[config.mk]
export PLATFORM = asap7
export DESIGN_NAME = apb_arbiter
export DESIGN_NICKNAME = d
export VERILOG_FILES = /design/src/rtl/apb_pkg.sv /design/src/rtl/apb_arb_pick.sv /design/src/rtl/apb_arbiter.sv
export SDC_FILE = /design/constraint.sdc
export NUM_CORES = 1
export LEC_CHECK = 0
export BUFFER_PORTS_ARGS = -buffer_cell BUFx2_ASAP7_75t_R
export CAP_MARGIN = 20
export CELL_PAD_IN_SITES_DETAIL_PLACEMENT = 0
export CELL_PAD_IN_SITES_GLOBAL_PLACEMENT = 2
export CORE_UTILIZATION = 32
export CORNER = BC
export DETAILED_ROUTE_END_ITERATION = 7
export PLACE_DENSITY_LB_ADDON = 0.1
export SYNTH_ARGS = -nofsm -noshare
export SYNTH_HDL_FRONTEND = slang
export SYNTH_SLANG_ARGS = --single-unit
export TNS_END_PERCENT = 1
[constraint.sdc]
# times in ps, capacitances in fF
create_clock -name pclk -period 210 [get_ports pclk]
set_input_delay 10.5 -clock pclk [delete_from_list [all_inputs] [get_ports pclk]]
set_output_delay 10.5 -clock pclk [all_outputs]
set_load 0.5 [all_outputs]
[src/rtl/apb_pkg.sv]
// Shared types and constants for the APB arbiter slice.
// Owner and FSM encodings used by apb_arbiter and apb_arb_pick.
package apb_pkg;

  typedef enum logic [1:0] {
    IDLE,
    SETUP,
    ACCESS,
    DONE
  } apb_state_t;

  typedef enum logic {
    OWN_FETCH = 1'b0,
    OWN_DATA  = 1'b1
  } apb_owner_t;

  localparam logic [3:0]  STB_ALL   = 4'b1111;
  localparam logic [31:0] UART_ADDR = 32'h400;

endpackage

[src/rtl/apb_arb_pick.sv]
// Grant logic for the fetch/data APB arbiter.
// APB_ARB_RR_EN selects round-robin; otherwise data beats fetch.
module apb_arb_pick
  import apb_pkg::*;
(
  input  logic       pclk,
  input  logic       rst,
  input  logic       f_req,
  input  logic       d_req,
  input  logic       take,
  output apb_owner_t win
);

`ifdef APB_ARB_RR_EN
  apb_owner_t ptr;

  // On a tie the pointer decides; a lone request always wins
  always_comb begin
    win = OWN_DATA;
    if (f_req && d_req)
      win = ptr;
    else if (f_req)
      win = OWN_FETCH;
  end

  // Pointer favours whoever was not just served
  always_ff @(posedge pclk) begin
    if (rst)
      ptr <= OWN_DATA;
    else if (take)
      ptr <= (win == OWN_DATA) ? OWN_FETCH : OWN_DATA;
  end
`else
  logic unused;
  assign unused = ^{pclk, rst, take};

  // Fixed priority: fetch only wins when data is idle
  always_comb begin
    win = OWN_DATA;
    if (f_req && !d_req)
      win = OWN_FETCH;
  end
`endif

endmodule

[src/rtl/apb_arbiter.sv]
// Two-requester APB master: fetch and load/store share one bus.
// Build option APB_ARB_RR_EN enables round-robin grant.
module apb_arbiter
  import apb_pkg::*;
#(
  parameter int ADDR_WIDTH = 32,
  parameter int DATA_WIDTH = 32
) (
  input  logic                  pclk,
  input  logic                  rst,
  input  logic                  f_req,
  input  logic [ADDR_WIDTH-1:0] f_addr,
  output logic [DATA_WIDTH-1:0] f_rdata,
  output logic                  f_done,
  output logic                  f_err,
  input  logic                  d_req,
  input  logic [ADDR_WIDTH-1:0] d_addr,
  input  logic [DATA_WIDTH-1:0] d_wdata,
  input  logic                  d_write,
  input  logic [3:0]            d_stb,
  output logic [DATA_WIDTH-1:0] d_rdata,
  output logic                  d_done,
  output logic                  d_err,
  output logic [ADDR_WIDTH-1:0] paddr,
  output logic [DATA_WIDTH-1:0] pdata,
  output logic                  pwrite,
  output logic [3:0]            pstb,
  output logic                  psel,
  output logic                  penable,
  input  logic [DATA_WIDTH-1:0] prdata,
  input  logic                  pready,
  input  logic                  perr
);

  apb_state_t state, nxt;
  apb_owner_t own, win;
  logic       take;

  assign take = (state == IDLE) && (f_req || d_req);

  apb_arb_pick u_pick (
    .pclk  (pclk),
    .rst   (rst),
    .f_req (f_req),
    .d_req (d_req),
    .take  (take),
    .win   (win)
  );

  // State register
  always_ff @(posedge pclk) begin
    if (rst)
      state <= IDLE;
    else
      state <= nxt;
  end

  // Next-state: ACCESS waits as long as the slave stalls
  always_comb begin
    nxt = state;
    unique case (state)
      IDLE:    if (f_req || d_req) nxt = SETUP;
      SETUP:   nxt = ACCESS;
      ACCESS:  if (pready) nxt = DONE;
      DONE:    nxt = IDLE;
      default: nxt = IDLE;
    endcase
  end

  // Registered bus and requester outputs
  always_ff @(posedge pclk) begin
    if (rst) begin
      own     <= OWN_DATA;
      paddr   <= '0;
      pdata   <= '0;
      pwrite  <= 1'b0;
      pstb    <= '0;
      psel    <= 1'b0;
      penable <= 1'b0;
      f_rdata <= '0;
      f_err   <= 1'b0;
      f_done  <= 1'b0;
      d_rdata <= '0;
      d_err   <= 1'b0;
      d_done  <= 1'b0;
    end else begin
      f_done <= 1'b0;
      d_done <= 1'b0;
      unique case (state)
        IDLE: begin
          if (take) begin
            own  <= win;
            psel <= 1'b1;
            if (win == OWN_DATA) begin
              paddr  <= d_addr;
              pdata  <= d_wdata;
              pwrite <= d_write;
              pstb   <= d_stb;
            end else begin
              paddr  <= f_addr;
              pdata  <= '0;
              pwrite <= 1'b0;
              pstb   <= STB_ALL;
            end
          end
        end
        SETUP: penable <= 1'b1;
        ACCESS: begin
          if (pready) begin
            psel    <= 1'b0;
            penable <= 1'b0;
            if (own == OWN_DATA) begin
              d_rdata <= prdata;
              d_err   <= perr;
              d_done  <= 1'b1;
            end else begin
              f_rdata <= prdata;
              f_err   <= perr;
              f_done  <= 1'b1;
            end
          end
        end
        default: ;
      endcase
    end
  end

endmodule

Word level (Yosys, flattened, before mapping)
Index checks and enable logic that the tools add are counted.

Register bits after elaboration: 142.

Mux-type cells: 14. Equal/unequal tests: 6. Bitwise gates (word level): 3. Reductions and logical operators: 14.

Operator list (number): two-way mux 32 bit (2); AND reduction 3 bit (3); case mux 2 bit (4 select lines) (1); two-way mux 1 bit (6); AND reduction 2 bit (3); == test 2 bit (second input constant) (2); two-way mux 2 bit (2); two-way mux 4 bit (1); != test 2 bit (second input constant) (2); case mux 1 bit (2 select lines) (2); nonzero test 2 bit (2); NOT 1 bit (3); OR reduction 3 bit (1); == test 2 x 1 -> 1 bit (second input constant) (1); logical AND 1 bit (2); zero test 2 bit (1); != test 2 x 1 -> 1 bit (second input constant) (1); zero test 1 bit (1); logical OR 1 bit (1).

Longest topological paths before layout
Gate-level depths: netlist of run 1.

Depth after elaboration: 4. Gate-level depth with buffers: 6. Gate-level depth less buffers: 3.

Modules after synthesis
From an unflattened synthesis of run 1, not the netlist that was laid out.

Cell total of the unflattened synthesis: 743. Area, all modules: 92.102 sq um.

Modules (own cells, without submodules): apb_arbiter (seq. area each 41.407 sq um, instances 1, area each 91.898 sq um, cells each 741); apb_arb_pick (seq. area each 0.000 sq um, instances 1, area each 0.204 sq um, cells each 2).

Worst setup path after synthesis of run 1
OpenSTA, ideal clock, no wires.

Path kind: register to register. Start: register state[0]. End: register d_rdata[25]. Period minus slack after synthesis: 165.2 ps. Data required time: 194.8 ps. Buffers on the path: 2. Cell stages (with the launch flop): 5. Arrival: 150.0 ps. Setup slack: 44.8 ps. Path through: DFFHQNx1 BUFx2 AND4x1 BUFx2 OA211x2.

Cells in the longest elaborated chain, start to end: 2.

Ends and longest elaborated chain: start, declared (line apb_arbiter.sv:35) `apb_state_t state, nxt;`; start signal, assigned (line apb_arbiter.sv:55) `state <= nxt;`; == test 2 bit (line apb_arbiter.sv:89) `unique case (state)`; AND reduction 3 bit (no source line); end signal, assigned (line apb_arbiter.sv:113) `d_rdata <= prdata;`; end, declared (line apb_arbiter.sv:21) `output logic [DATA_WIDTH-1:0] d_rdata,`.

Every way passes these cells. A chain may end at the register's enable or synchronous reset.

Worst setup path after layout of run 1
Start: register state[1]. End: register paddr[23].

Cells in the longest elaborated chain, start to end: 3.

Ends and longest elaborated chain: zero test 2 bit * (line apb_arbiter.sv:39, apb_arbiter.sv:89); logical AND 1 bit (line apb_arbiter.sv:39) `assign take = (state == IDLE) && (f_req || d_req);`; AND reduction 2 bit (no source line) *; end signal, assigned (line apb_arbiter.sv:95) `paddr <= d_addr;`; end signal, assigned (line apb_arbiter.sv:100) `paddr <= f_addr;`; end, declared (line apb_arbiter.sv:24) `output logic [ADDR_WIDTH-1:0] paddr,`.

Mark *: on every way between the ends. The rest lies on a longest branch, timed or not.

==> results of run 1 <==
[Yosys cell counts, types with 5 or more instances]
| master | count | area, um2 |
|---|---|---|
| AOI211x1 | 33 | 5.77 |
| OA211x2 | 34 | 3.97 |
| BUFx2 | 57 | 4.16 |
| INVx1 | 211 | 9.23 |
| BUFx6f | 5 | 0.729 |
| OA31x2 | 33 | 7.22 |
| AND3x1 | 33 | 2.89 |
| DFFHQNx1 | 142 | 41.4 |
| OA21x2 | 74 | 7.55 |
| AND2x2 | 36 | 3.15 |
| BUFx3 | 9 | 0.787 |
| OR5x1 | 33 | 3.85 |
| AND5x1 | 33 | 3.85 |
| OAI22x1 | 33 | 4.81 |
| BUFx4f | 6 | 0.700 |
[worst max-delay path: cells and delay by family, from the launching register on]
kind | cells | cell delay [ps]
compound gates | 3 | 88
flops | 1 | 52
buf+inv | 2 | 36
[cells in the final DEF (no fill, tap or decap), types with 2 or more instances in the layout]
| cell type | n |
|---|---|
| AND2x2 | 36 |
| AND3x1 | 33 |
| AND5x1 | 33 |
| AOI211x1 | 33 |
| BUFx10 | 16 |
| BUFx12 | 3 |
| BUFx2 | 650 |
| BUFx24 | 2 |
| BUFx3 | 26 |
| BUFx6f | 7 |
| DFFHQNx1 | 142 |
| INVx1 | 210 |
| INVx3 | 4 |
| INVx5 | 3 |
| OA211x2 | 34 |
| OA21x2 | 74 |
| OA31x2 | 33 |
| OAI22x1 | 33 |
| OR5x1 | 33 |
[final timing paths]
kind / startpoint / end / cells past startpoint
worst max-delay path: state[1] / paddr[23] / 5
worst min-delay path: prdata[25] / d_rdata[25] / 4
worst max register to register: state[1] / paddr[23] / 5
worst min register to register: f_rdata[8] / f_rdata[8] / 1
[power groups by stage]
stage	combinational [mW]	clock (mW)	sequential, mW
finish	0.988	1.15	1.24
floorplan	0.592	0	1.27
CTS	0.938	1.17	1.24
global placement	0.807	0	1.27
detailed placement	0.805	0	1.27
global route	1.04	1.20	1.24
[what timing repair did]
action                                  in CTS  in global routing
hold buffers                               239                134
setup buffers                                0                  0
endpoints found under the setup margin       0                  0
hold endpoints to repair                   136                 99
[cell families (layout without fill, tap and decap cells)]
family                 Yosys count  in the layout  synth area share
buffers and inverters          290            925             0.157
AO/OA/AOI/OAI                  211            211             0.294
flip-flops                     142            142             0.407
AND/OR/NAND/NOR                140            140             0.140
XOR/XNOR                         1              1           0.00158
[through the flow]
| step | hold slack, ps | instance area [um2] | worst slack, ps | power (mW) |
|---|---|---|---|---|
| 4_1_cts | -24.0 | 146 | 21.8 | 3.35 |
| 6_report | 1.06 | 156 | 19.2 | 3.38 |
| 3_3_place_gp | 36.6 | 122 | 34.0 | 2.08 |
| 3_5_place_dp | 36.7 | 122 | 31.7 | 2.08 |
| 2_1_floorplan | 23.5 | 102 | 44.8 | 1.86 |
| 5_1_grt | 0.207 | 156 | 12.6 | 3.48 |
[final cells by class]
cell class	count	area, um2
multi-input cells	352	44.3
inverters	212	9.32
repair buffers	683	50.7
fillers	1755	156
flip-flops and latches	142	41.4
well taps	130	3.79
clock inverters	8	1.20
clock buffers	22	4.94
[metal layers]
metal / routed length (um) / GRT usage / share of wire
M7: 0 / 0 / 0
M6: 0 / 0 / 0
M5: 155 / 0.0317 / 0.052
M4: 258 / 0.0393 / 0.086
M3: 1360 / 0.169 / 0.45
M2: 1230 / 0.202 / 0.41
[sequential cells by signal, indices dropped and copies added (netlist names), 2 cells and up]
signal	flops
d_rdata	32
f_rdata	32
pstb	4
paddr	32
state	2
pdata	32
==> impl_metrics.ini, run 1 <==
[timing]
maxSlewHeadroom = 0.590
finalCritPeriodShare = 0.909
fmax_ghz = 5.24
setup_viol = 0
rsz0062_at_grt = no
hold_viol_final = 0
worst_pin_slew_ps = 131
finalClockSkew_ps = 2.81
period_minus_slack_ps = 191
finalSetupTns_ps = 0
slew_viol_final = 0

[pwr]
intPower_mw = 2.43
ir_drop_uv = 6400
p_seq_frac = 0.367
p_leak_nw = 89.9
clkPwrFrac = 0.341
cellPowerDensity_nw_per_um2 = 21700
p_switching_mw = 0.957
p_comb_frac = 0.292
swShare = 0.283

[worst_setup_path]
cp_slowest_cell = DFFHQNx1
start_kind = flop
slowest_delay_ps = 52
critPathMaxFanout = 32
worstSetupPathType = reg2reg
critPathRequiredTime_ps = 267
endpoint_kind = flop
r2r_slack_ps = 19
crit_chain = OA211x2, BUFx6f, OA21x2, OA31x2, BUFx2
cp.arrival_ps = 248

[placement]
placedCellCount = 1146
place_congestion = 0.544
detailed_place_hpwl_mm = 1.99
portBuffers = 277

[die]
die_area_um2 = 393
rows = 65
core-area_um2 = 312
io_pins = 278
die_height_um = 19.8
die_w_um = 19.8
start_util = 0.326

[clock_tree]
clk_latency_ps = 61
h-tree-depth = 4
root_buffer = BUFx4
clk_pin_slew_ps = 13
ctsResizeCount = 0
cts_tree = built
clk_path_buf_depth = 2
numClockSinks = 142
cts-buffers-inserted = 17

[logic_synthesis]
synth-async-reset-ratio = 0
netlist_instances = 784
mappedNetlistArea_um2 = 102
ys.flop_type = DFFHQNx1
syn_avg_cell_area_um2 = 0.130
ys_types = 27
yosysWarningCount = 1
yosysSeqAreaShare = 0.407
synth_seq_cells = 142
synth_nets = 923

[global_routing]
grt_overflow_total = 0
track_usage = 0.0899
grt_max_degree = 49
grt_pass1_vias = 8797
grt_pass1_wl_mm = 4.49

[drt]
dr.first_iter.drc_count = 184
vias_per_cell = 6.20
num_vias = 9600
drc = 0
wl_mm = 3.00
wl_per_cell_um = 1.94
ant_nets = 0
firstDrtPassIters = 4

[outcome]
status = complete, no violations

[job]
cap_violations = 0

[cells_and_area]
instances_no_fill = 1549
postLayoutCoreUtil = 0.499
area_growth_pct = 53.1
layout-drive-gt1-share = 0.629
diodes = 0
fin_nets = 1547

[hold_path]
hp-class = in2reg
(Power assumes the default switching activity.)
==> run 2: changes to the inputs <==
--- a/config.mk
+++ b/config.mk
@@ -9,7 +9,7 @@
 export CAP_MARGIN = 20
 export CELL_PAD_IN_SITES_DETAIL_PLACEMENT = 0
 export CELL_PAD_IN_SITES_GLOBAL_PLACEMENT = 2
-export CORE_UTILIZATION = 32
+export CORE_UTILIZATION = 34
 export CORNER = BC
 export DETAILED_ROUTE_END_ITERATION = 7
 export PLACE_DENSITY_LB_ADDON = 0.1
==> constraint.sdc (replaced) <==
# times in ps, capacitances in fF
create_clock -name pclk -period 220 [get_ports pclk]
set_input_delay 11 -clock pclk [delete_from_list [all_inputs] [get_ports pclk]]
set_output_delay 11 -clock pclk [all_outputs]
set_load 0.5 [all_outputs]
==> impl_metrics.ini, run 2 (same netlist as run 1, synthesis figures left out) <==
[outcome]
status = complete, no violations

[drt]
wl_mm = 3.00
dr_wl_m4_um = 304
drc = 0
wl_m3_mm = 1.38
num_vias = 9548
ant_nets = 0
wl_per_cell_um = 1.94
firstDrtPassIters = 4
dr.first_iter.drc_count = 124
m2_length_mm = 1.19
vias_per_cell = 6.18

[worst_setup_path]
r2r_cells = 5
critPathRequiredTime_ps = 278
start_kind = flop
worstSetupPathType = reg2reg
endpoint_kind = flop
r2r_slack_ps = 17
cp.arrival_ps = 261
critPathMaxFanout = 53

[timing]
maxSlewHeadroom = 0.544
period_minus_slack_ps = 203
rsz0062_at_grt = no
fmax_ghz = 4.92
worst_pin_slew_ps = 146
finalSetupTns_ps = 0
finalClockSkew_ps = 3.58
hold_viol_final = 0
finalCritPeriodShare = 0.925
slew_viol_final = 0
setup_viol = 0
holdWs_ps = 0.0876

[die]
die_w_um = 19.3
die_area_um2 = 372
die_height_um = 19.3
start_util = 0.347
io_pins = 278
core-area_um2 = 293
rows = 63

[placement]
placedCellCount = 1138
detailed_place_hpwl_mm = 1.93
place_congestion = 0.552
portBuffers = 277

[clock_tree]
root_buffer = BUFx4
numClockSinks = 142
clk_latency_ps = 62
clk_path_buf_depth = 2
clk_pin_slew_ps = 12
cts_setup_buffers = 0
cts-buffers-inserted = 17
cts_tree = built
h-tree-depth = 4

[cells_and_area]
area_growth_pct = 52.7
instances_no_fill = 1544
layout-drive-gt1-share = 0.630
fin_nets = 1544
final_common_cell = BUFx2
nFillCells = 1676
final_cell_mix = 652 x BUFx2, 210 x INVx1, 141 x DFFHQNx1
diodes = 0

[pwr]
p_leak_nw = 89.5
swShare = 0.292
p_comb_frac = 0.292
cellPowerDensity_nw_per_um2 = 20600
intPower_mw = 2.27
p_switching_mw = 0.937
ir_drop_uv = 6060
clkPwrFrac = 0.339
p_seq_frac = 0.369

[global_routing]
track_usage = 0.0959
grt_max_degree = 67
grt_overflow_total = 0
grt_pass1_vias = 8844
grt_pass1_wl_mm = 4.50

[hold_path]
whs_path_depth = 5
hp-class = in2reg

[job]
cap_violations = 0
==> run 2: changes by cell type in the layout (fill, tap and decap cells not counted) <==
cell	previous run	this run
DFFHQNx1	142	141
INVx6	0	3
BUFx3	26	22
BUFx2	650	652
DFFHQNx2	0	1
BUFx12	3	1
==> run 2: layout make-up <==
| type | count | area [um2] | share of cell area |
|---|---|---|---|
| clock inverter | 11 | 1.55 | 0.00996 |
| tap | 126 | 3.67 | 0.0237 |
| inverter | 212 | 9.32 | 0.0600 |
| multi-input combinational | 352 | 44.3 | 0.285 |
| sequential | 142 | 41.4 | 0.267 |
| clock buffer | 21 | 4.55 | 0.0293 |
| timing repair buffer | 680 | 50.4 | 0.325 |
==> run 2: path summary, 6_finish.rpt <==
kind	startpoint	to
worst max-delay path	state[1]	paddr[24]
worst min-delay path	perr	f_err
worst max register to register	state[1]	paddr[24]
worst min register to register	f_rdata[7]	f_rdata[7]
==> run 2: layer usage <==
metal | up-vias | global-route usage | part of all wire
M3 | 544 | 0.182 | 0.46
M7 | - | 0 | 0
M2 | 4953 | 0.213 | 0.40
M5 | 2 | 0.0308 | 0.042
M6 | 0 | 0 | 0
M1 | 3899 | - | -
M4 | 150 | 0.0448 | 0.10
==> run 2: worst max-delay path: stages (launching register included) <==
cell,delay (ps)
DFFHQNx1,50
OA211x2,39
BUFx6f,25
OA21x2,32
OA31x2,19
BUFx2,13
==> run 2: through the flow <==
step	cell area [um2]	util	power (mW)	setup WS (ps)
detailed placement	122	0.416	1.97	30.0
global route	155	0.530	3.30	6.14
global placement	122	0.416	1.98	34.6
CTS	145	0.496	3.17	15.3
finish	155	0.530	3.21	16.6
floorplan	102	-	1.77	54.8
==> run 2: power by group through the flow <==
stage          Clock, mW  Combinational (mW)  Sequential, mW
4_1_cts             1.10               0.887            1.18
6_report            1.09               0.935            1.18
3_5_place_dp           0               0.761            1.21
2_1_floorplan          0               0.565            1.21
5_1_grt             1.13               0.985            1.19
3_3_place_gp           0               0.762            1.21
==> run 2: what timing repair did <==
item / in CTS / in global routing
gates resized for setup: 0 / 1
endpoints found under the hold margin: 137 / 99
hold buffers: 238 / 136
endpoints found under the setup margin: 0 / 17
==> run 3: changes to the inputs <==
--- a/config.mk
+++ b/config.mk
@@ -13,6 +13,7 @@
 export CORNER = BC
 export DETAILED_ROUTE_END_ITERATION = 7
 export PLACE_DENSITY_LB_ADDON = 0.1
+export REMOVE_ABC_BUFFERS = 1
 export SYNTH_ARGS = -nofsm -noshare
 export SYNTH_HDL_FRONTEND = slang
 export SYNTH_SLANG_ARGS = --single-unit
==> impl_metrics.ini, run 3 (same netlist as run 1, synthesis figures left out) <==
[outcome]
status = complete, no violations

[drt]
firstDrtPassIters = 4
wl_m3_mm = 1.40
ant_nets = 0
drc = 0
dr.first_iter.drc_count = 121
routed.top_layer = M5
vias_per_cell = 6.10
wl_mm = 2.96
dr_wl_m4_um = 280
wl_per_cell_um = 1.92
m2_length_mm = 1.11
num_vias = 9391

[cells_and_area]
fin_nets = 1540
diodes = 0
final_common_cell = BUFx2
nFillCells = 1673
final_cell_area_um2 = 155
layout-drive-gt1-share = 0.628
postLayoutCoreUtil = 0.531
area_growth_pct = 52.9
instances_no_fill = 1539
final_cell_mix = 652 x BUFx2, 210 x INVx1, 142 x DFFHQNx1

[timing]
worst_pin_slew_ps = 124
fmax_ghz = 5.07
slew_viol_final = 0
hold_viol_final = 0
finalCritPeriodShare = 0.897
setup_viol = 0
finalClockSkew_ps = 2.98
period_minus_slack_ps = 197
rsz0062_at_grt = no
maxSlewHeadroom = 0.614
holdWs_ps = 0.463
fin_ws_ps = 22.6
finalSetupTns_ps = 0

[worst_setup_path]
crit_buf_inv = 3
cp_top_family = buffers and inverters
cp_slowest_cell = DFFHQNx1
cp.arrival_ps = 252
crit_chain = BUFx3, NAND3x1, BUFx6f, OA21x2, BUFx2, OA21x2
worstSetupPathType = reg2reg
start_kind = flop
endpoint_kind = flop
critPathRequiredTime_ps = 275
slowest_delay_ps = 45
crit_top_cell = OA21x2
critPathMaxFanout = 30

[pwr]
p_leak_nw = 89.4
ir_drop_uv = 9340
cellPowerDensity_nw_per_um2 = 20800
total_power_mw = 3.23

[placement]
placedCellCount = 1134
place_congestion = 0.524
detailed_place_hpwl_mm = 1.87
place_ws_ps = 33.7
portBuffers = 277
placed_area_um2 = 122

[die]
die_area_um2 = 372
die_w_um = 19.3
die_height_um = 19.3
io_pins = 278
start_util = 0.347
rows = 63
core-area_um2 = 293

[clock_tree]
clk_latency_ps = 62
clk_path_buf_depth = 2
cts-buffers-inserted = 17
numClockSinks = 142
cts_tree = built
root_buffer = BUFx4
clk_pin_slew_ps = 13
h-tree-depth = 4

[global_routing]
grt_pass1_vias = 8978
track_usage = 0.0937
grt_overflow_total = 0
grt_pass1_wl_mm = 4.41
grt_max_degree = 57

[job]
cap_violations = 0

[hold_path]
hp-class = in2reg
## run 3: changes by cell type in the layout (fill, tap and decap cells not counted), sizes merged
| cell | previous run | this run |
|---|---|---|
| INV | 221 | 218 |
| CKINVDC | 2 | 4 |
| BUF | 701 | 697 |
## run 3: power by group
group / internal, mW / total [mW] / leakage, nW / switching (mW)
sequential: 1.14 / 1.18 / 23.1 / 0.0432
combinational: 0.504 / 0.932 / 60.8 / 0.428
clock: 0.653 / 1.12 / 5.46 / 0.465
total: 2.29 / 3.23 / 89.4 / 0.937
## run 3: per-layer routing
layer	track usage	vias up
M7	0	-
M6	0	0
M5	0.0384	0
M4	0.0419	165
M3	0.186	503
M2	0.193	4833
M1	-	3890
## run 3: final cells by class
cell class	instances	area, um2	share of cell area
clock inverters	10	1.90	0.0122
repair buffers	676	50.1	0.322
multi-input cells	352	44.3	0.285
well taps	126	3.67	0.0236
flip-flops and latches	142	41.4	0.266
inverters	212	9.32	0.0599
clock buffers	21	4.75	0.0306
## run 3: worst paths after layout
path / from / end / slack (ps) / cells past startpoint
min reg2reg: f_rdata[28] / f_rdata[28] / 40 / 1
max reg2reg: state[0] / pstb[3] / 23 / 6
max: state[0] / pstb[3] / 23 / 6
min: prdata[21] / f_rdata[21] / 0.5 / 5
## run 3: worst register-to-register path: cells and delay by family (launching register included)
family,cells,stage delay (ps)
flip-flops,1,45
buffers and inverters,3,71
AO/OA/AOI/OAI,2,52
AND/OR/NAND/NOR,1,22
## run 3: what timing repair did
item,in CTS,in global routing
hold buffers,235,139
setup buffers,0,0
resized for setup,0,0
hold endpoints to repair,137,101
